Note: the PDK is modified. The flow below ran on ASAP7 with modified .lib files, in which the cells' delays, pin capacitances and power were randomly rescaled. The results are therefore not those of the original ASAP7. The other PDK files (.lef, .gds, wire RC) are unchanged.

===== src/rtl/delayed_adder.sv =====
// delayed_adder: registered a+b delivered LATENCY non-held edges after capture.
// Ports: clk, rst (sync, active-high), a, b, in_valid, hold -> sum, out_valid.
module delayed_adder #(
  parameter int WIDTH   = 4,
  parameter int LATENCY = 2
) (
  input  logic             clk,
  input  logic             rst,
  input  logic [WIDTH-1:0] a,
  input  logic [WIDTH-1:0] b,
  input  logic             in_valid,
  input  logic             hold,
  output logic [WIDTH:0]   sum,
  output logic             out_valid
);

  // The sum is formed at capture, so the line carries WIDTH+1 bits.
  logic [WIDTH:0]     sd [LATENCY];
  logic [LATENCY-1:0] sv;

  always_ff @(posedge clk) begin
    if (rst) begin
      for (int i = 0; i < LATENCY; i++) begin
        sd[i] <= '0;
      end
      sv        <= '0;
      sum       <= '0;
      out_valid <= 1'b0;
    end else if (!hold) begin
      sd[0] <= {1'b0, a} + {1'b0, b};
      sv[0] <= in_valid;
      for (int i = 1; i < LATENCY; i++) begin
        sd[i] <= sd[i-1];
        sv[i] <= sv[i-1];
      end
      out_valid <= sv[LATENCY-1];
      // A bubble leaves the last valid result on sum.
      if (sv[LATENCY-1]) begin
        sum <= sd[LATENCY-1];
      end
    end
  end

endmodule


===== config.mk =====
export PLATFORM = asap7
export DESIGN_NAME = delayed_adder
export DESIGN_NICKNAME = d
export VERILOG_FILES = /design/src/rtl/delayed_adder.sv
export SDC_FILE = /design/constraint.sdc
export NUM_CORES = 1
export LEC_CHECK = 0
export BC_NLDM_LIB_FILES = /design/modified/asap7sc7p5t_AO_RVT_FF_nldm_211120.lib /design/modified/asap7sc7p5t_INVBUF_RVT_FF_nldm_220122.lib /design/modified/asap7sc7p5t_OA_RVT_FF_nldm_211120.lib /design/modified/asap7sc7p5t_SIMPLE_RVT_FF_nldm_211120.lib /design/modified/asap7sc7p5t_SEQ_RVT_FF_nldm_220123.lib
export BUFFER_PORTS_ARGS = -buffer_cell BUFx2_ASAP7_75t_R
export CAP_MARGIN = 20
export CORE_UTILIZATION = 58
export CORNER = BC
export CTS_CLUSTER_SIZE = 8
export DETAILED_ROUTE_END_ITERATION = 10
export PLACE_DENSITY = 0.91
export SYNTH_ARGS = -nofsm -noshare
export SYNTH_HDL_FRONTEND = slang
export SYNTH_SLANG_ARGS = --single-unit

===== constraint.sdc =====
# times in ps, capacitances in fF
create_clock -name clk -period 270 [get_ports clk]
set_input_delay 54 -clock clk [delete_from_list [all_inputs] [get_ports clk]]
set_output_delay 54 -clock clk [all_outputs]
set_load 1 [all_outputs]

===== asap7_excerpts/config.mk =====
# From asap7/config.mk (excerpt)
# A value set with ?= is a default, which the design's own settings replace.
export DONT_USE_CELLS          = *x1p*_ASAP7* *xp*_ASAP7*
export DONT_USE_CELLS          += SDF* ICG*
export IO_PLACER_H             ?= M4
export IO_PLACER_V             ?= M5
export PLACE_DENSITY ?= 0.60
export MIN_ROUTING_LAYER       ?= M2
export MIN_CLK_ROUTING_LAYER   ?= M4
export MAX_ROUTING_LAYER       ?= M7

===== asap7_excerpts/tech.lef =====
# From asap7/lef/asap7_tech_1x_201209.lef (excerpt)
LAYER M2
  TYPE ROUTING ;
  DIRECTION HORIZONTAL ;
  WIDTH 0.018 ;
  PITCH 0.045 0.036 ;
END M2
LAYER M3
  TYPE ROUTING ;
  DIRECTION VERTICAL ;
  PITCH 0.036 ;
  WIDTH 0.018 ;
END M3
LAYER M4
  TYPE ROUTING ;
  DIRECTION HORIZONTAL ;
  PITCH 0.048 ;
  WIDTH 0.024 ;
END M4
LAYER M5
  TYPE ROUTING ;
  DIRECTION VERTICAL ;
  PITCH 0.048 ;
  WIDTH 0.024 ;
END M5
LAYER M6
  TYPE ROUTING ;
  DIRECTION HORIZONTAL ;
  PITCH 0.064 ;
  WIDTH 0.032 ;
END M6
LAYER M7
  TYPE ROUTING ;
  DIRECTION VERTICAL ;
  PITCH 0.064 ;
  WIDTH 0.032 ;
  TYPE ROUTING ;
  DIRECTION VERTICAL ;
END M7
# From asap7/lef/asap7sc7p5t_28_R_1x_220121a.lef (excerpt)
SITE asap7sc7p5t
  CLASS CORE ;
  SIZE 0.054 BY 0.270 ;
END asap7sc7p5t

===== asap7_excerpts/setRC.tcl =====
# From asap7/setRC.tcl (excerpt)
# kohm/um and fF/um, for estimates until the routed wires are extracted.
set_layer_rc -layer M2 -resistance 4.62311E-02 -capacitance 1.84542E-01
set_layer_rc -layer M3 -resistance 3.63251E-02 -capacitance 1.53955E-01
set_layer_rc -layer M4 -resistance 2.03083E-02 -capacitance 1.89434E-01
set_layer_rc -layer M5 -resistance 1.93005E-02 -capacitance 1.71593E-01
set_layer_rc -layer M6 -resistance 1.18619E-02 -capacitance 1.76146E-01
set_layer_rc -layer M7 -resistance 1.25311E-02 -capacitance 1.47030E-01
set_wire_rc -signal -resistance 3.23151E-02 -capacitance 1.73323E-01
set_wire_rc -clock -resistance 5.13971E-02 -capacitance 1.44549E-01

===== asap7_excerpts/modified/cells.lib =====
/* Modified .lib (not the original ASAP7 values) */
/* An excerpt, not the whole library; the values are the modified ones that the flow read. It holds,
   for a selection of cell families, the type with the most instances after synthesis of run 1. Some
   cells of the worst setup path after synthesis of run 1 are included. Delay tables are given for
   some arcs of that path, cut to the rows and columns near its slews and loads. Of an arc's
   conditions, only those that set its delay on the path are kept. The other tables are samples, cut
   to their first index points. All files have the units and conditions of the first. Everything
   else is left out. */
/* /design/modified/asap7sc7p5t_AO_RVT_FF_nldm_211120.lib (modified) */
library (asap7sc7p5t_AO_RVT_FF_nldm_211120) {
  delay_model : table_lookup;
  capacitive_load_unit (1,ff);
  leakage_power_unit : "1pW";
  time_unit : "1ps";
  voltage_unit : "1V";
  nom_voltage : 0.77;
  lu_table_template (delay_template_7x7_x1) {
    variable_1 : input_net_transition;
    variable_2 : total_output_net_capacitance;
  }
  cell (AO22x1_ASAP7_75t_R) {
    area : 0.13122;
    leakage_power () {
      value : 61.096;
    }
    pin (Y) {
      direction : output;
      function : "(A1 * A2) + (B1 * B2)";
      timing () {
        related_pin : "A1";
        timing_sense : positive_unate;
        timing_type : combinational;
        cell_rise (delay_template_7x7_x1) {
          index_1 ("5, 10, 20");
          index_2 ("0.72, 1.44");
          values ( \
            "17.841, 20.6939", \
            "18.9465, 21.7957", \
            "21.0352, 23.8978" \
          );
        }
      }
    }
    pin (A1) {
      direction : input;
      capacitance : 0.402667;
    }
    pin (A2) {
      direction : input;
      capacitance : 0.43756;
    }
    pin (B1) {
      direction : input;
      capacitance : 0.426301;
    }
    pin (B2) {
      direction : input;
      capacitance : 0.452145;
    }
  }
}
/* /design/modified/asap7sc7p5t_INVBUF_RVT_FF_nldm_220122.lib (modified) */
library (asap7sc7p5t_INVBUF_RVT_FF_nldm_211120) {
  lu_table_template (delay_template_7x7_x1) {
    variable_1 : input_net_transition;
    variable_2 : total_output_net_capacitance;
  }
  cell (BUFx6f_ASAP7_75t_R) {
    area : 0.1458;
    leakage_power () {
      value : 187.87;
    }
    pin (Y) {
      direction : output;
      function : "A";
      timing () {
        related_pin : "A";
        timing_sense : positive_unate;
        timing_type : combinational;
        cell_rise (delay_template_7x7_x1) {
          index_1 ("5, 10, 20");
          index_2 ("2.88, 5.76");
          values ( \
            "12.8565, 14.81", \
            "14.6685, 16.6121", \
            "17.584, 19.5501" \
          );
        }
      }
    }
    pin (A) {
      direction : input;
      capacitance : 1.29317;
    }
  }
  cell (INVx1_ASAP7_75t_R) {
    area : 0.04374;
    leakage_power () {
      value : 13.6988;
    }
    pin (Y) {
      direction : output;
      function : "!A";
      timing () {
        related_pin : "A";
        timing_sense : negative_unate;
        timing_type : combinational;
        cell_fall (delay_template_7x7_x1) {
          index_1 ("20, 40, 80");
          index_2 ("0.72, 1.44");
          values ( \
            "6.25078, 8.53457", \
            "7.85486, 10.934", \
            "9.74912, 13.881" \
          );
        }
      }
    }
    pin (A) {
      direction : input;
      capacitance : 0.567484;
    }
  }
}
/* /design/modified/asap7sc7p5t_OA_RVT_FF_nldm_211120.lib (modified) */
library (asap7sc7p5t_OA_RVT_FF_nldm_211120) {
  lu_table_template (delay_template_7x7_x1) {
    variable_1 : input_net_transition;
    variable_2 : total_output_net_capacitance;
  }
  power_lut_template (power_template_7x7_x1) {
    variable_1 : input_transition_time;
    variable_2 : total_output_net_capacitance;
  }
  cell (OA211x2_ASAP7_75t_R) {
    area : 0.11664;
    leakage_power () {
      value : 45.0467;
    }
    pin (Y) {
      direction : output;
      function : "(A1 * B * C) + (A2 * B * C)";
      timing () {
        related_pin : "A2";
        timing_sense : positive_unate;
        timing_type : combinational;
        cell_fall (delay_template_7x7_x1) {
          index_1 ("5, 10");
          index_2 ("1.44, 2.88");
          values ( \
            "21.8167, 24.5579", \
            "23.0863, 25.8167" \
          );
        }
      }
      internal_power () {
        related_pin : "C";
        when : "(!A1 * A2 * B)";
        rise_power (power_template_7x7_x1) {
          index_1 ("5, 10");
          index_2 ("1.44, 2.88, 5.76");
          values ( \
            "0.309595, 0.317688, 0.330145", \
            "0.306724, 0.314543, 0.327108" \
          );
        }
      }
    }
    pin (A1) {
      direction : input;
      capacitance : 0.622341;
    }
    pin (A2) {
      direction : input;
      capacitance : 0.655982;
    }
    pin (B) {
      direction : input;
      capacitance : 0.50257;
    }
    pin (C) {
      direction : input;
      capacitance : 0.51435;
    }
  }
}
/* /design/modified/asap7sc7p5t_SIMPLE_RVT_FF_nldm_211120.lib (modified) */
library (asap7sc7p5t_SIMPLE_RVT_FF_nldm_250407) {
  lu_table_template (delay_template_7x7) {
    variable_1 : input_net_transition;
    variable_2 : total_output_net_capacitance;
  }
  power_lut_template (power_template_7x7) {
    variable_1 : input_transition_time;
    variable_2 : total_output_net_capacitance;
  }
  cell (AND2x4_ASAP7_75t_R) {
    area : 0.1458;
    cell_leakage_power : 129.776;
    leakage_power () {
      value : 129.776;
    }
    pin (Y) {
      direction : output;
      function : "(A * B)";
      timing () {
        related_pin : "A";
        timing_sense : positive_unate;
        timing_type : combinational;
        cell_fall (delay_template_7x7) {
          index_1 ("5, 10, 20");
          index_2 ("2.88, 5.76");
          values ( \
            "11.8457, 13.6975", \
            "13.2554, 15.1077", \
            "15.9972, 17.8479" \
          );
        }
      }
    }
    pin (A) {
      direction : input;
      capacitance : 1.29753;
    }
    pin (B) {
      direction : input;
      capacitance : 1.25039;
    }
  }
  cell (MAJx2_ASAP7_75t_R) {
    area : 0.13122;
    cell_leakage_power : 70.163;
    leakage_power () {
      value : 70.163;
    }
    pin (Y) {
      direction : output;
      function : "(A * B) + (A * C) + (B * C)";
      timing () {
        related_pin : "A";
        timing_sense : positive_unate;
        timing_type : combinational;
        when : "(B * !C)";
        cell_fall (delay_template_7x7) {
          index_1 ("5, 10");
          index_2 ("1.44, 2.88, 5.76");
          values ( \
            "20.8325, 23.6679, 28.3314", \
            "22.4419, 25.2634, 29.9293" \
          );
        }
      }
      timing () {
        related_pin : "C";
        timing_sense : positive_unate;
        timing_type : combinational;
        when : "(!A * B)";
        cell_fall (delay_template_7x7) {
          index_1 ("5, 10, 20");
          index_2 ("1.44, 2.88, 5.76");
          values ( \
            "21.6214, 24.4464, 29.1042", \
            "23.1243, 25.9468, 30.6109", \
            "25.8354, 28.6519, 33.3185" \
          );
        }
      }
    }
    pin (A) {
      direction : input;
      capacitance : 0.732699;
    }
    pin (B) {
      direction : input;
      capacitance : 1.38828;
    }
    pin (C) {
      direction : input;
      capacitance : 1.19554;
    }
  }
  cell (NAND2x1_ASAP7_75t_R) {
    area : 0.08748;
    cell_leakage_power : 61.3392;
    leakage_power () {
      value : 61.3392;
    }
    pin (Y) {
      direction : output;
      function : "(!A) + (!B)";
      timing () {
        related_pin : "A";
        timing_sense : negative_unate;
        timing_type : combinational;
        cell_rise (delay_template_7x7) {
          index_1 ("5, 10");
          index_2 ("0.72, 1.44");
          values ( \
            "9.69368, 12.1965", \
            "11.7425, 14.2603" \
          );
        }
      }
      internal_power () {
        related_pin : "B";
        rise_power (power_template_7x7) {
          index_1 ("5, 10");
          index_2 ("0.72, 1.44");
          values ( \
            "0.207194, 0.22653", \
            "0.188973, 0.205749" \
          );
        }
      }
    }
    pin (A) {
      direction : input;
      capacitance : 1.2732;
    }
    pin (B) {
      direction : input;
      capacitance : 1.27505;
    }
  }
  cell (NOR2x2_ASAP7_75t_R) {
    area : 0.1458;
    cell_leakage_power : 55.9665;
    leakage_power () {
      value : 55.9665;
    }
    pin (Y) {
      direction : output;
      function : "(!A * !B)";
      timing () {
        related_pin : "A";
        timing_sense : negative_unate;
        timing_type : combinational;
        cell_rise (delay_template_7x7) {
          index_1 ("5, 10");
          index_2 ("1.44, 2.88, 5.76");
          values ( \
            "6.14673, 7.88211, 11.2706", \
            "7.22835, 9.02412, 12.4332" \
          );
        }
      }
    }
    pin (A) {
      direction : input;
      capacitance : 2.06614;
    }
    pin (B) {
      direction : input;
      capacitance : 2.18205;
    }
  }
  cell (OR2x2_ASAP7_75t_R) {
    area : 0.08748;
    cell_leakage_power : 77.9633;
    leakage_power () {
      value : 77.9633;
    }
    pin (Y) {
      direction : output;
      function : "(A) + (B)";
      timing () {
        related_pin : "A";
        timing_sense : positive_unate;
        timing_type : combinational;
        cell_rise (delay_template_7x7) {
          index_1 ("5, 10, 20");
          index_2 ("1.44, 2.88, 5.76");
          values ( \
            "12.1411, 14.1431, 17.6724", \
            "13.4677, 15.4646, 19.0004", \
            "15.968, 17.9648, 21.4912" \
          );
        }
      }
    }
    pin (A) {
      direction : input;
      capacitance : 0.476519;
    }
    pin (B) {
      direction : input;
      capacitance : 0.474795;
    }
  }
  cell (XNOR2x2_ASAP7_75t_R) {
    area : 0.16038;
    cell_leakage_power : 80.2698;
    leakage_power () {
      value : 80.2698;
    }
    pin (Y) {
      direction : output;
      function : "(A * B) + (!A * !B)";
      timing () {
        related_pin : "A";
        timing_sense : non_unate;
        timing_type : combinational;
        cell_rise (delay_template_7x7) {
          index_1 ("5, 10, 20");
          index_2 ("1.44, 2.88");
          values ( \
            "18.6618, 20.7024", \
            "19.7016, 21.7472", \
            "21.5216, 23.5645" \
          );
        }
      }
    }
    pin (A) {
      direction : input;
      capacitance : 0.974016;
    }
    pin (B) {
      direction : input;
      capacitance : 0.912906;
    }
  }
}
/* /design/modified/asap7sc7p5t_SEQ_RVT_FF_nldm_220123.lib (modified) */
library (asap7sc7p5t_SEQ_RVT_FF_nldm_220123) {
  lu_table_template (delay_template_7x7) {
    variable_1 : input_net_transition;
    variable_2 : total_output_net_capacitance;
  }
  power_lut_template (passive_power_template_7x1) {
    variable_1 : input_transition_time;
  }
  cell (DFFHQNx1_ASAP7_75t_R) {
    area : 0.2916;
    leakage_power () {
      value : 99.4607;
    }
    pin (QN) {
      direction : output;
      function : "IQN";
      timing () {
        related_pin : "CLK";
        timing_sense : non_unate;
        timing_type : rising_edge;
        cell_rise (delay_template_7x7) {
          index_1 ("5, 10");
          index_2 ("0.72, 1.44");
          values ( \
            "29.3668, 32.265", \
            "30.7352, 33.5988" \
          );
        }
      }
    }
    pin (CLK) {
      direction : input;
      capacitance : 0.589871;
      internal_power () {
        when : "(!D * !QN)";
        fall_power (passive_power_template_7x1) {
          index_1 ("5, 10");
          values ( \
            "1.07301, 1.06435" \
          );
        }
      }
    }
    pin (D) {
      direction : input;
      capacitance : 0.702125;
    }
    ff (IQN,IQNN) {
      clocked_on : "CLK";
      next_state : "!D";
    }
  }
}

(results with the modified .lib)
Yosys cells after proc, flatten, opt, wreduce, memory -nomap -nowiden --
Memory sizes are Yosys's and may differ from the RTL's. A register that Yosys moved wholly into a read port is not among the register bits. Index checks and enable logic that the tools add are counted.
Word-level totals: flip-flop bits (word level) 3, RAM bits 10, bits of input ports 12, output and inout bits 6, word-level logic and storage cells 15, memories 1
Operators by class: add/sub/neg operators 1, multiplexer cells 7, bitwise logic cells 3, reduce and logical (&&, ||, !) cells 1
Memory list:
- sd | words 2, width 5, rd ports 2, clocked after memory_dff 1, wr ports 2, RTL line 18 | logic [WIDTH:0] sd [LATENCY];
Operator list (number):
- 5-bit 2-to-1 mux | 2
- 4-bit by 4-bit adder with 5-bit output | 1
- 1-bit 2-to-1 mux | 5
- 1-bit bitwise OR | 2
- 2-bit AND reduction | 1
- 1-bit NOT | 1

Longest topological paths before layout --
Gate-level depths: netlist of run 1.
depth after elaboration 4, depth in mapped cells 6, mapped depth without buffers 6

Worst setup path before layout of run 1 --
OpenSTA, ideal clock, no wires.
kind input to register, start point in a[0], end point mem sd[0][4] (netlist bit), setup time 8.8 ps, data arrival time 156.1 ps, required time 261.2 ps, path slack 105.1 ps, cell stages on the path 6, buffers on the path 0, cells stage by stage AND2x4 > FAx1 > INVx1 > MAJx2 > MAJx2 > OA211x2
RTL lines:
- from (decl) | RTL line 9 | input logic [WIDTH-1:0] a,
- to (decl) | RTL line 18

Worst setup path in the final report of run 1 --
start point reg sum[0], read port of sd, end point out sum[0]
RTL lines:
- from (decl) | RTL line 13 | output logic [WIDTH:0] sum,
No word-level cell between the ends.

The excerpt's cells in the synthesized netlist of run 1 --
Instances and area:
- DFFHQNx1 | number 18, total area 5.249 um^2
- OA211x2 | number 16, total area 1.866 um^2
- NAND2x1 | number 15, total area 1.312 um^2
- INVx1 | number 14, total area 0.612 um^2
- XNOR2x2 | number 2, total area 0.321 um^2
- BUFx6f | number 2, total area 0.292 um^2
- MAJx2 | number 2, total area 0.262 um^2
- OR2x2 | number 2, total area 0.175 um^2
- AND2x4 | number 1, total area 0.146 um^2
- NOR2x2 | number 1, total area 0.146 um^2
- AO22x1 | number 1, total area 0.131 um^2
- types not in the excerpt (13) | number 17, total area 2.041 um^2
- all cells | number 91, total area 12.553 um^2

Worst setup path after synthesis of run 1, arc by arc --
OpenSTA, ideal clock, no wires.
Start of the path: kind input to register, input arrival 54.0 ps
Arcs:
- AND2x4 | arc A -> Y, edges fall -> fall, input slew 0.0 ps, load 2.56 fF, cell delay 10.2 ps, output arrival 64.2 ps
- FAx1 | arc CI -> CON, edges fall -> rise, input slew 5.6 ps, load 1.54 fF, cell delay 20.0 ps, output arrival 84.2 ps
- INVx1 | arc A -> Y, edges rise -> fall, input slew 36.6 ps, load 0.73 fF, cell delay 7.6 ps, output arrival 91.9 ps
- MAJx2 | arc A -> Y, edges fall -> fall, input slew 9.6 ps, load 1.20 fF, cell delay 21.8 ps, output arrival 113.7 ps
- MAJx2 | arc C -> Y, edges fall -> fall, input slew 9.1 ps, load 0.66 fF, cell delay 21.3 ps, output arrival 135.0 ps
- OA211x2 | arc A2 -> Y, edges fall -> fall, input slew 7.6 ps, load 0.70 fF, cell delay 21.1 ps, output arrival 156.1 ps
At the end point: data arrival time 156.1 ps, required time 261.2 ps, path slack 105.1 ps

(results with the modified .lib)
==> results.sh, run 1 <==
export IMPL_outcome="complete, no violations"
export IMPL_relSlewSlack_pct=70.8
export IMPL_die_h_um=6.65
export IMPL_place_congestion=0.481
export IMPL_area_growth_pct=13.9
export IMPL_post_route_drc_count=0
export IMPL_cp_slowest_cell="DFFHQNx1"
export IMPL_max_clock_freq_mhz=6690
export IMPL_critPathTopFamily="flip-flops"
export IMPL_ys_top_cells_by_area="DFFHQNx1 (42%), OA211x2 (15%), NAND2x1 (10%)"
export IMPL_io_pins=18
export IMPL_slew_viol_final=0
export IMPL_hold_depth=3
export IMPL_grt_pass1_vias=786
export IMPL_max_cap_viol_count=0
export IMPL_rrSetupSlack_ps=158
export IMPL_fin_crit_sh_pct=55.4
export IMPL_arrival_ps=95
export IMPL_critPathBufInv=2
export IMPL_grt_max_degree=25
export IMPL_drt_total_wl_um=159
export IMPL_synthCells=91
export IMPL_reg2reg_from="sv[1]"
export IMPL_wl_m3_um=76
export IMPL_drive_above_1_share_pct=47.7
export IMPL_hold_viol=0
export IMPL_tightest_slew_ps=93.3
export IMPL_skew_ps=2.57
export IMPL_dr_pass1_iters=2
export IMPL_tns_ps=0
export IMPL_dpl_hpwl_um=133
export IMPL_num_rows=16
export IMPL_overflow=0
export IMPL_synth_top_area_cell="DFFHQNx1"
export IMPL_drtAntennaViolNets=0
export IMPL_rsz0062_at_grt="no"
export IMPL_fp_dieArea_um2=44.2
export IMPL_postCtsSetupRepairBufs=0
export IMPL_io_buffer_count=17
export IMPL_yosysTopAreaCellShare_pct=41.8
export IMPL_vdd_drop_max_uv=7980
export IMPL_r2r_end="sum[0]"
export IMPL_clock_sinks=18
export IMPL_synthTopCellsByCount="DFFHQNx1 (18), OA211x2 (16), NAND2x1 (15), INVx1 (14)"
export IMPL_period_needed_ps=149
export IMPL_cts_tree="done"
export IMPL_yosysSeqAreaShare_pct=41.8
export IMPL_vias=732
export IMPL_ys_seq_elements=18
export IMPL_m4WireLength_um=17
export IMPL_setup_viol=0
export IMPL_start_util_pct=63.3
export IMPL_cts_resized=0
export IMPL_cp_required_ps=216
export IMPL_fin_area_um2=14.3
export IMPL_finalWorstSetupSlack_ps=121
export IMPL_die_w_um=6.65
export IMPL_ys_flop_type="DFFHQNx1"
export IMPL_wl_per_cell_um=1.14
export IMPL_start_kind="register"
export IMPL_place_ws_ps=78.5
export IMPL_m2_length_um=58
export IMPL_root_buffer="BUFx2"
export IMPL_core_um2=19.8
export IMPL_final_fill_count=105
export IMPL_hold_end="sd[0][3]"
export IMPL_grt_usage_pct=5.38
export IMPL_n_antenna_cell=0
export IMPL_multi_input_area_um2=5.93
export IMPL_crit_path_cell_trace="INVx1 -> BUFx2"
export IMPL_syn_nets=104
export IMPL_dp_cells=135
export IMPL_r2r_cells=3
export IMPL_synth_area_um2=12.6
export IMPL_synth_most_common_cell="DFFHQNx1"
export IMPL_critPathMaxStageDelay_ps=34
export IMPL_final_nets=121
export IMPL_async_flop_share_pct=0
export IMPL_end_kind="primary output"
export IMPL_cts_htree_levels=1
export IMPL_hold_buffers=0
export IMPL_crit_fanout=2
export IMPL_place_area_um2=14.0
export IMPL_leakagePower_uw=0.00563
export IMPL_drt_iter0_drc=15
export IMPL_cts_buffers_inserted=3
export IMPL_synth_cell_types=24
export IMPL_syn_area_per_cell_um2=0.138
export IMPL_seq_area_um2=5.25
export IMPL_cts_clk_slew_worst_paths_ps=28
export IMPL_yosys_warnings=1
export IMPL_grt_first_pass_wirelength_um=302
export IMPL_insertion_delay_ps=38
export IMPL_min_from="rst"
export IMPL_hold_path_class="in -> reg"
export IMPL_stdcell_count=139
export IMPL_power_density_nw_per_um2=18400
export IMPL_clock_path_buffers=2
export IMPL_via_per_inst=5.27
export IMPL_crit_type="reg -> out"
## how the worst max path moves through the flow
| stage | end | start | slack (ps) | depth (start not counted) |
|---|---|---|---|---|
| final | sum[0] | sum[0] | 121 | 2 |
| after global routing | out_valid | out_valid | 117 | 2 |
| after CTS | out_valid | out_valid | 120 | 2 |
| after detailed placement | sum[0] | hold | 79 | 4 |
| after global placement | sum[4] | hold | 81 | 4 |
| after floorplan | sd[0][4] | a[0] | 105 | 6 |
## worst min-delay path, delay by kind of cell
kind	cells	cell delay, ps
simple gates	2	20
buf+inv	1	14
## registers in the layout, summed over array words and instances (netlist names)
signal / count
out_valid: 1
sum: 5
sd: 10
sv: 2
## layout by cell type, fill, tap and decap left out
master and count:
INVx2 2, NAND3x1 1, MAJx2 2, OR5x1 1
DFFHQNx1 18, NAND2x1 15, OA21x2 2, XNOR2x2 2
OAI21x1 1, OA211x2 16, AND4x1 1, INVx1 14
NOR2x2 1, FAx1 1, BUFx2 20, AND2x2 1
AND2x4 1, AO21x1 1, OR2x2 2, AO22x1 1
XOR2x2 2, OR3x1 2
## cell families after synthesis
logic type / Yosys count / share of synthesized area, %
adders and majority gates: 3 / 3.72
DFF: 18 / 41.8
buffers and inverters: 20 / 10.9
xor gates and xnor gates: 4 / 5.11
and+or+nand+nor: 25 / 19.3
AOI/OAI and AO/OA: 21 / 19.2
## power breakdown
group	total (uW)	switching [uW]	internal (uW)	leakage, uW
clock network	55.3	33.3	22.0	0.000108
logic	43.4	18.4	25.0	0.00360
registers	164	4.35	160	0.00192
## layout make-up
cell class / instances / area share [%]
inverters: 15 / 4.69
flip-flops and latches: 18 / 36.7
multi-input cells: 53 / 41.5
well taps: 32 / 6.52
clock buffers: 3 / 1.53
repair buffers: 17 / 8.66
clock inverters: 1 / 0.408
## stage by stage
| step | util [%] | hold slack, ps | total power, uW |
|---|---|---|---|
| 2_1_floorplan | - | 44.9 | 206 |
| 3_3_place_gp | 70.7 | 45.7 | 212 |
| 3_5_place_dp | 70.7 | 46.0 | 213 |
| 6_report | 72.1 | 37.8 | 263 |
| 4_1_cts | 72.1 | 37.8 | 263 |
| 5_1_grt | 72.1 | 37.3 | 269 |
## layer usage
layer / track usage (%) / vias to the layer above / share of wire [%]
M1: - / 330 / -
M7: 0 / - / 0
M6: 0 / 0 / 0
M3: 10.5 / 26 / 48
M4: 2.91 / 4 / 11
M5: 2.88 / 0 / 3.8
M2: 10.3 / 372 / 36
Note: power is estimated with default switching activity, not from simulation.
==> inputs of run 2 (changes only) <==
--- a/config.mk
+++ b/config.mk
@@ -8,11 +8,11 @@
 export BC_NLDM_LIB_FILES = /design/modified/asap7sc7p5t_AO_RVT_FF_nldm_211120.lib /design/modified/asap7sc7p5t_INVBUF_RVT_FF_nldm_220122.lib /design/modified/asap7sc7p5t_OA_RVT_FF_nldm_211120.lib /design/modified/asap7sc7p5t_SIMPLE_RVT_FF_nldm_211120.lib /design/modified/asap7sc7p5t_SEQ_RVT_FF_nldm_220123.lib
 export BUFFER_PORTS_ARGS = -buffer_cell BUFx2_ASAP7_75t_R
 export CAP_MARGIN = 20
-export CORE_UTILIZATION = 58
+export CORE_UTILIZATION = 54
 export CORNER = BC
 export CTS_CLUSTER_SIZE = 8
 export DETAILED_ROUTE_END_ITERATION = 10
-export PLACE_DENSITY = 0.91
+export PLACE_DENSITY = 0.86
 export SYNTH_ARGS = -nofsm -noshare
 export SYNTH_HDL_FRONTEND = slang
 export SYNTH_SLANG_ARGS = --single-unit
==> constraint.sdc (replaced) <==
# times in ps, capacitances in fF
create_clock -name clk -period 145 [get_ports clk]
set_input_delay 29 -clock clk [delete_from_list [all_inputs] [get_ports clk]]
set_output_delay 29 -clock clk [all_outputs]
set_load 1 [all_outputs]
(results with the modified .lib)
==> run 2 against run 1 <==
Net effect:
- die area grew 5.1%
- worst hold slack got worse by 24 ps
- wire length grew 11%
- largest cell class unchanged
- largest power group unchanged
==> results.sh, run 2 (same netlist as run 1, synthesis figures left out) <==
export IMPL_leakagePower_uw=0.00600
export IMPL_grt_usage_pct=5.61
export IMPL_relSlewSlack_pct=87.4
export IMPL_num_rows=17
export IMPL_dpl_hpwl_um=148
export IMPL_largest_reg_flops=10
export IMPL_max_cap_viol_count=0
export IMPL_fp_dieArea_um2=46.5
export IMPL_via_per_inst=5.36
export IMPL_hold_path_class="in -> reg"
export IMPL_fin_crit_sh_pct=85.3
export IMPL_dp_cells=144
export IMPL_outcome="complete, no violations"
export IMPL_postCtsSetupRepairBufs=0
export IMPL_wl_m3_um=93
export IMPL_area_growth_pct=19.3
export IMPL_power_density_nw_per_um2=32800
export IMPL_final_cell_mix="BUFx2 (20), DFFHQNx1 (18), OA211x2 (16)"
export IMPL_m4WireLength_um=18
export IMPL_overflow=0
export IMPL_cp_required_ps=116
export IMPL_tns_ps=0
export IMPL_io_buffer_count=17
export IMPL_grt_first_pass_wirelength_um=310
export IMPL_clock_sinks=18
export IMPL_start_util_pct=57.6
export IMPL_place_ws_ps=-13.7
export IMPL_total_power_uw=491
export IMPL_max_clock_freq_mhz=8090
export IMPL_insertion_delay_ps=38
export IMPL_hold_viol=0
export IMPL_vias=788
export IMPL_finalWorstSetupSlack_ps=21.4
export IMPL_cts_htree_levels=1
export IMPL_die_h_um=6.82
export IMPL_clock_path_buffers=2
export IMPL_period_needed_ps=124
export IMPL_cts_buffers_inserted=3
export IMPL_drive_above_1_share_pct=50.4
export IMPL_cts_resized=0
export IMPL_cts_clk_slew_worst_paths_ps=27
export IMPL_drtAntennaViolNets=0
export IMPL_drt_iter0_drc=14
export IMPL_stdcell_count=147
export IMPL_top_regs="sd: 10 flops, sum: 5 flops, sv: 2 flops"
export IMPL_n_antenna_cell=0
export IMPL_final_nets=128
export IMPL_wl_per_cell_um=1.20
export IMPL_setup_viol=0
export IMPL_core_um2=21.8
export IMPL_skew_ps=2.96
export IMPL_arrival_ps=95
export IMPL_slew_viol_final=0
export IMPL_start_kind="register"
export IMPL_post_route_drc_count=0
export IMPL_tightest_slew_ps=40.4
export IMPL_whs_ps=14.1
export IMPL_place_congestion=0.493
export IMPL_cts_tree="done"
export IMPL_root_buffer="BUFx2"
export IMPL_m2_length_um=58
export IMPL_crit_fanout=2
export IMPL_crit_type="reg -> out"
export IMPL_grt_pass1_vias=795
export IMPL_rsz0062_at_grt="no"
export IMPL_drt_total_wl_um=177
export IMPL_io_pins=18
export IMPL_grt_max_degree=18
export IMPL_dr_pass1_iters=2
export IMPL_end_kind="primary output"
export IMPL_final_common_cell="BUFx2"
export IMPL_vdd_drop_max_uv=10100
export IMPL_die_w_um=6.82
export IMPL_hold_buffers=0
export IMPL_regMostFlops="sd"
==> run 2: changes by cell type in the layout (fill, tap and decap cells not counted), sizes merged <==
cell / before / now
BUF: 20 / 27
INV: 16 / 15
==> run 2: power breakdown <==
| group | leakage (uW) | total (uW) | internal (uW) | switching, uW |
|---|---|---|---|---|
| registers | 0.00192 | 305 | 297 | 8.09 |
| clock network | 0.0000939 | 96.7 | 38.2 | 58.6 |
| logic | 0.00399 | 89.5 | 53.4 | 36.1 |
| total | 0.00600 | 491 | 389 | 103 |
==> run 2: area by class of cell <==
| class | count | area [um^2] |
|---|---|---|
| clock buffers | 3 | 0.219 |
| fillers | 127 | 6.84 |
| inverters | 15 | 0.671 |
| multi-input cells | 53 | 5.93 |
| flip-flops and latches | 18 | 5.25 |
| well taps | 34 | 0.991 |
| repair buffers | 24 | 1.91 |
==> run 2: metrics by stage <==
step / area [um^2] / util [%]
floorplan: 12.6 / -
global placement: 14.8 / 67.6
detailed placement: 14.8 / 67.6
CTS: 15.0 / 68.6
global route: 15.0 / 68.6
finish: 15.0 / 68.6
==> run 2: metal layers <==
layer,up-vias,GRT usage [%],share of wire [%]
M1,343,-,-
M2,413,9.78,33
M3,25,11.9,53
M4,7,2.19,10
M5,0,3.71,4.0
M6,0,0,0
M7,-,0,0
==> run 2: worst paths after layout <==
kind	from	end	slack [ps]	cells after the start
max	sum[3]	sum[3]	21	2
min	rst	sd[0][3]	14	3
max reg2reg	sv[1]	sum[0]	36	3
min reg2reg	sd[0][2]	sd[1][2]	45	2
==> run 2: critical path, cell delays in order, from the launching register on <==
cell      delay, ps
DFFHQNx1         34
INVx1             6
BUFx2            16
==> inputs of run 3 (changes only) <==
--- a/config.mk
+++ b/config.mk
@@ -6,7 +6,7 @@
 export NUM_CORES = 1
 export LEC_CHECK = 0
 export BC_NLDM_LIB_FILES = /design/modified/asap7sc7p5t_AO_RVT_FF_nldm_211120.lib /design/modified/asap7sc7p5t_INVBUF_RVT_FF_nldm_220122.lib /design/modified/asap7sc7p5t_OA_RVT_FF_nldm_211120.lib /design/modified/asap7sc7p5t_SIMPLE_RVT_FF_nldm_211120.lib /design/modified/asap7sc7p5t_SEQ_RVT_FF_nldm_220123.lib
-export BUFFER_PORTS_ARGS = -buffer_cell BUFx2_ASAP7_75t_R
+export BUFFER_PORTS_ARGS = -buffer_cell BUFx4_ASAP7_75t_R
 export CAP_MARGIN = 20
 export CORE_UTILIZATION = 54
 export CORNER = BC
(results with the modified .lib)
==> run 3 against run 2 <==
Net effect:
- clock power barely moved
- maximum frequency fell by 4.1%
- combinational power rose by 11%
- clock skew fell by 1.4 ps
- sequential power barely moved
- cell count rose by 0.68%
- critical path depth did not move
- core utilization rose by 2.9 points
- first-iteration DRC count rose by 110%
==> results.sh, run 3 (same netlist as run 1, synthesis figures left out) <==
export IMPL_outcome="complete, no violations"
export IMPL_n_antenna_cell=0
export IMPL_hold_buffers=0
export IMPL_insertion_delay_ps=38
export IMPL_power_frac_comb_pct=19.8
export IMPL_period_needed_ps=129
export IMPL_total_power_uw=501
export IMPL_drt_iter0_drc=29
export IMPL_hold_viol=0
export IMPL_root_buffer="BUFx2"
export IMPL_final_nets=129
export IMPL_max_cap_viol_count=0
export IMPL_wl_per_cell_um=1.17
export IMPL_postCtsSetupRepairBufs=0
export IMPL_io_pins=18
export IMPL_drt_total_wl_um=173
export IMPL_hold_path_class="in -> reg"
export IMPL_post_route_drc_count=0
export IMPL_finalWorstSetupSlack_ps=16.1
export IMPL_final_cell_mix="DFFHQNx1 (18), BUFx4 (17), OA211x2 (16)"
export IMPL_crit_type="reg -> out"
export IMPL_cts_buffers_inserted=3
export IMPL_reg2reg_from="sv[1]"
export IMPL_tightest_slew_ps=45.6
export IMPL_largest_reg_flops=10
export IMPL_cts_htree_levels=1
export IMPL_pwr_share_seq_pct=60.8
export IMPL_core_um2=21.8
export IMPL_slew_viol_final=0
export IMPL_die_w_um=6.82
export IMPL_grt_first_pass_wirelength_um=306
export IMPL_cts_tree="done"
export IMPL_grt_usage_pct=5.54
export IMPL_clockPowerShare_pct=19.3
export IMPL_skew_ps=1.54
export IMPL_vias=787
export IMPL_die_h_um=6.82
export IMPL_cts_clk_slew_worst_paths_ps=27
export IMPL_num_rows=17
export IMPL_area_growth_pct=24.4
export IMPL_m2_length_um=58
export IMPL_drive_above_1_share_pct=50.9
export IMPL_vdd_drop_max_uv=11900
export IMPL_wl_m3_um=86
export IMPL_grt_max_degree=15
export IMPL_min_from="rst"
export IMPL_cp_required_ps=116
export IMPL_fin_crit_sh_pct=88.9
export IMPL_end_kind="primary output"
export IMPL_relSlewSlack_pct=85.7
export IMPL_clock_path_buffers=2
export IMPL_arrival_ps=100
export IMPL_max_clock_freq_mhz=7760
export IMPL_start_util_pct=57.6
export IMPL_cts_resized=0
export IMPL_grt_pass1_vias=822
export IMPL_top_regs="sd: 10 flops, sum: 5 flops, sv: 2 flops"
export IMPL_fin_area_um2=15.6
export IMPL_hold_end="sd[0][3]"
export IMPL_m4WireLength_um=19
export IMPL_whs_ps=17.9
export IMPL_io_buffer_count=17
export IMPL_overflow=0
export IMPL_power_density_nw_per_um2=32100
export IMPL_hold_depth=3
export IMPL_swShare_pct=20.6
export IMPL_clock_sinks=18
export IMPL_setup_viol=0
export IMPL_place_area_um2=15.4
export IMPL_tns_ps=0
export IMPL_final_common_cell="DFFHQNx1"
export IMPL_r2r_end="sum[0]"
export IMPL_dpl_hpwl_um=146
export IMPL_via_per_inst=5.32
export IMPL_regMostFlops="sd"
export IMPL_r2r_cells=3
export IMPL_fp_dieArea_um2=46.5
export IMPL_rrSetupSlack_ps=37
export IMPL_place_ws_ps=-18.6
export IMPL_final_fill_count=114
export IMPL_drtAntennaViolNets=0
export IMPL_start_kind="register"
export IMPL_crit_fanout=2
export IMPL_power_switching_uw=103
export IMPL_internal_power_uw=398
export IMPL_place_congestion=0.477
export IMPL_rsz0062_at_grt="no"
export IMPL_dr_pass1_iters=4
export IMPL_leakagePower_uw=0.00650
export IMPL_crit_start="sum[0]"
## run 3: layout make-up
type                       count  area, um^2  area share, %
multi-input combinational     53        5.93           38.0
inverter                      15       0.671           4.30
tap                           34       0.991           6.35
sequential                    18        5.25           33.6
timing repair buffer          25        2.55           16.3
clock buffer                   3       0.219           1.40
## run 3: layer usage
layer / global-route usage, % / share of wire, %
M2: 9.20 / 34
M3: 11.5 / 50
M4: 3.15 / 11
M5: 3.51 / 4.6
M6: 0 / 0
M7: 0 / 0
## run 3: worst max-delay path: stages, from the launching register on
cell and delay, ps:
DFFHQNx1 34, INVx1 7, BUFx4 21
## run 3: metrics by stage
step | util [%] | cells
4_1_cts | 71.6 | 148
3_5_place_dp | 70.6 | 145
2_1_floorplan | - | 91
5_1_grt | 71.6 | 148
3_3_place_gp | 70.6 | 145
6_report | 71.6 | 148
## run 3: worst max-delay path by stage
stage | slack [ps] | to | cells after the start
floorplan | 5 | sd[0][4] | 6
CTS | 16 | sum[0] | 2
finish | 16 | sum[0] | 2
detailed placement | -19 | sd[0][4] | 7
global placement | -15 | sd[0][4] | 7
global route | 11 | sum[2] | 2
## run 3: power groups by stage
stage	Combinational (uW)	Clock (uW)	Sequential [uW]
3_3_place_gp	98.1	0	315
6_report	99.3	97.0	305
2_1_floorplan	69.3	0	315
3_5_place_dp	99.7	0	316
5_1_grt	103	105	306
4_1_cts	99.8	97.7	305
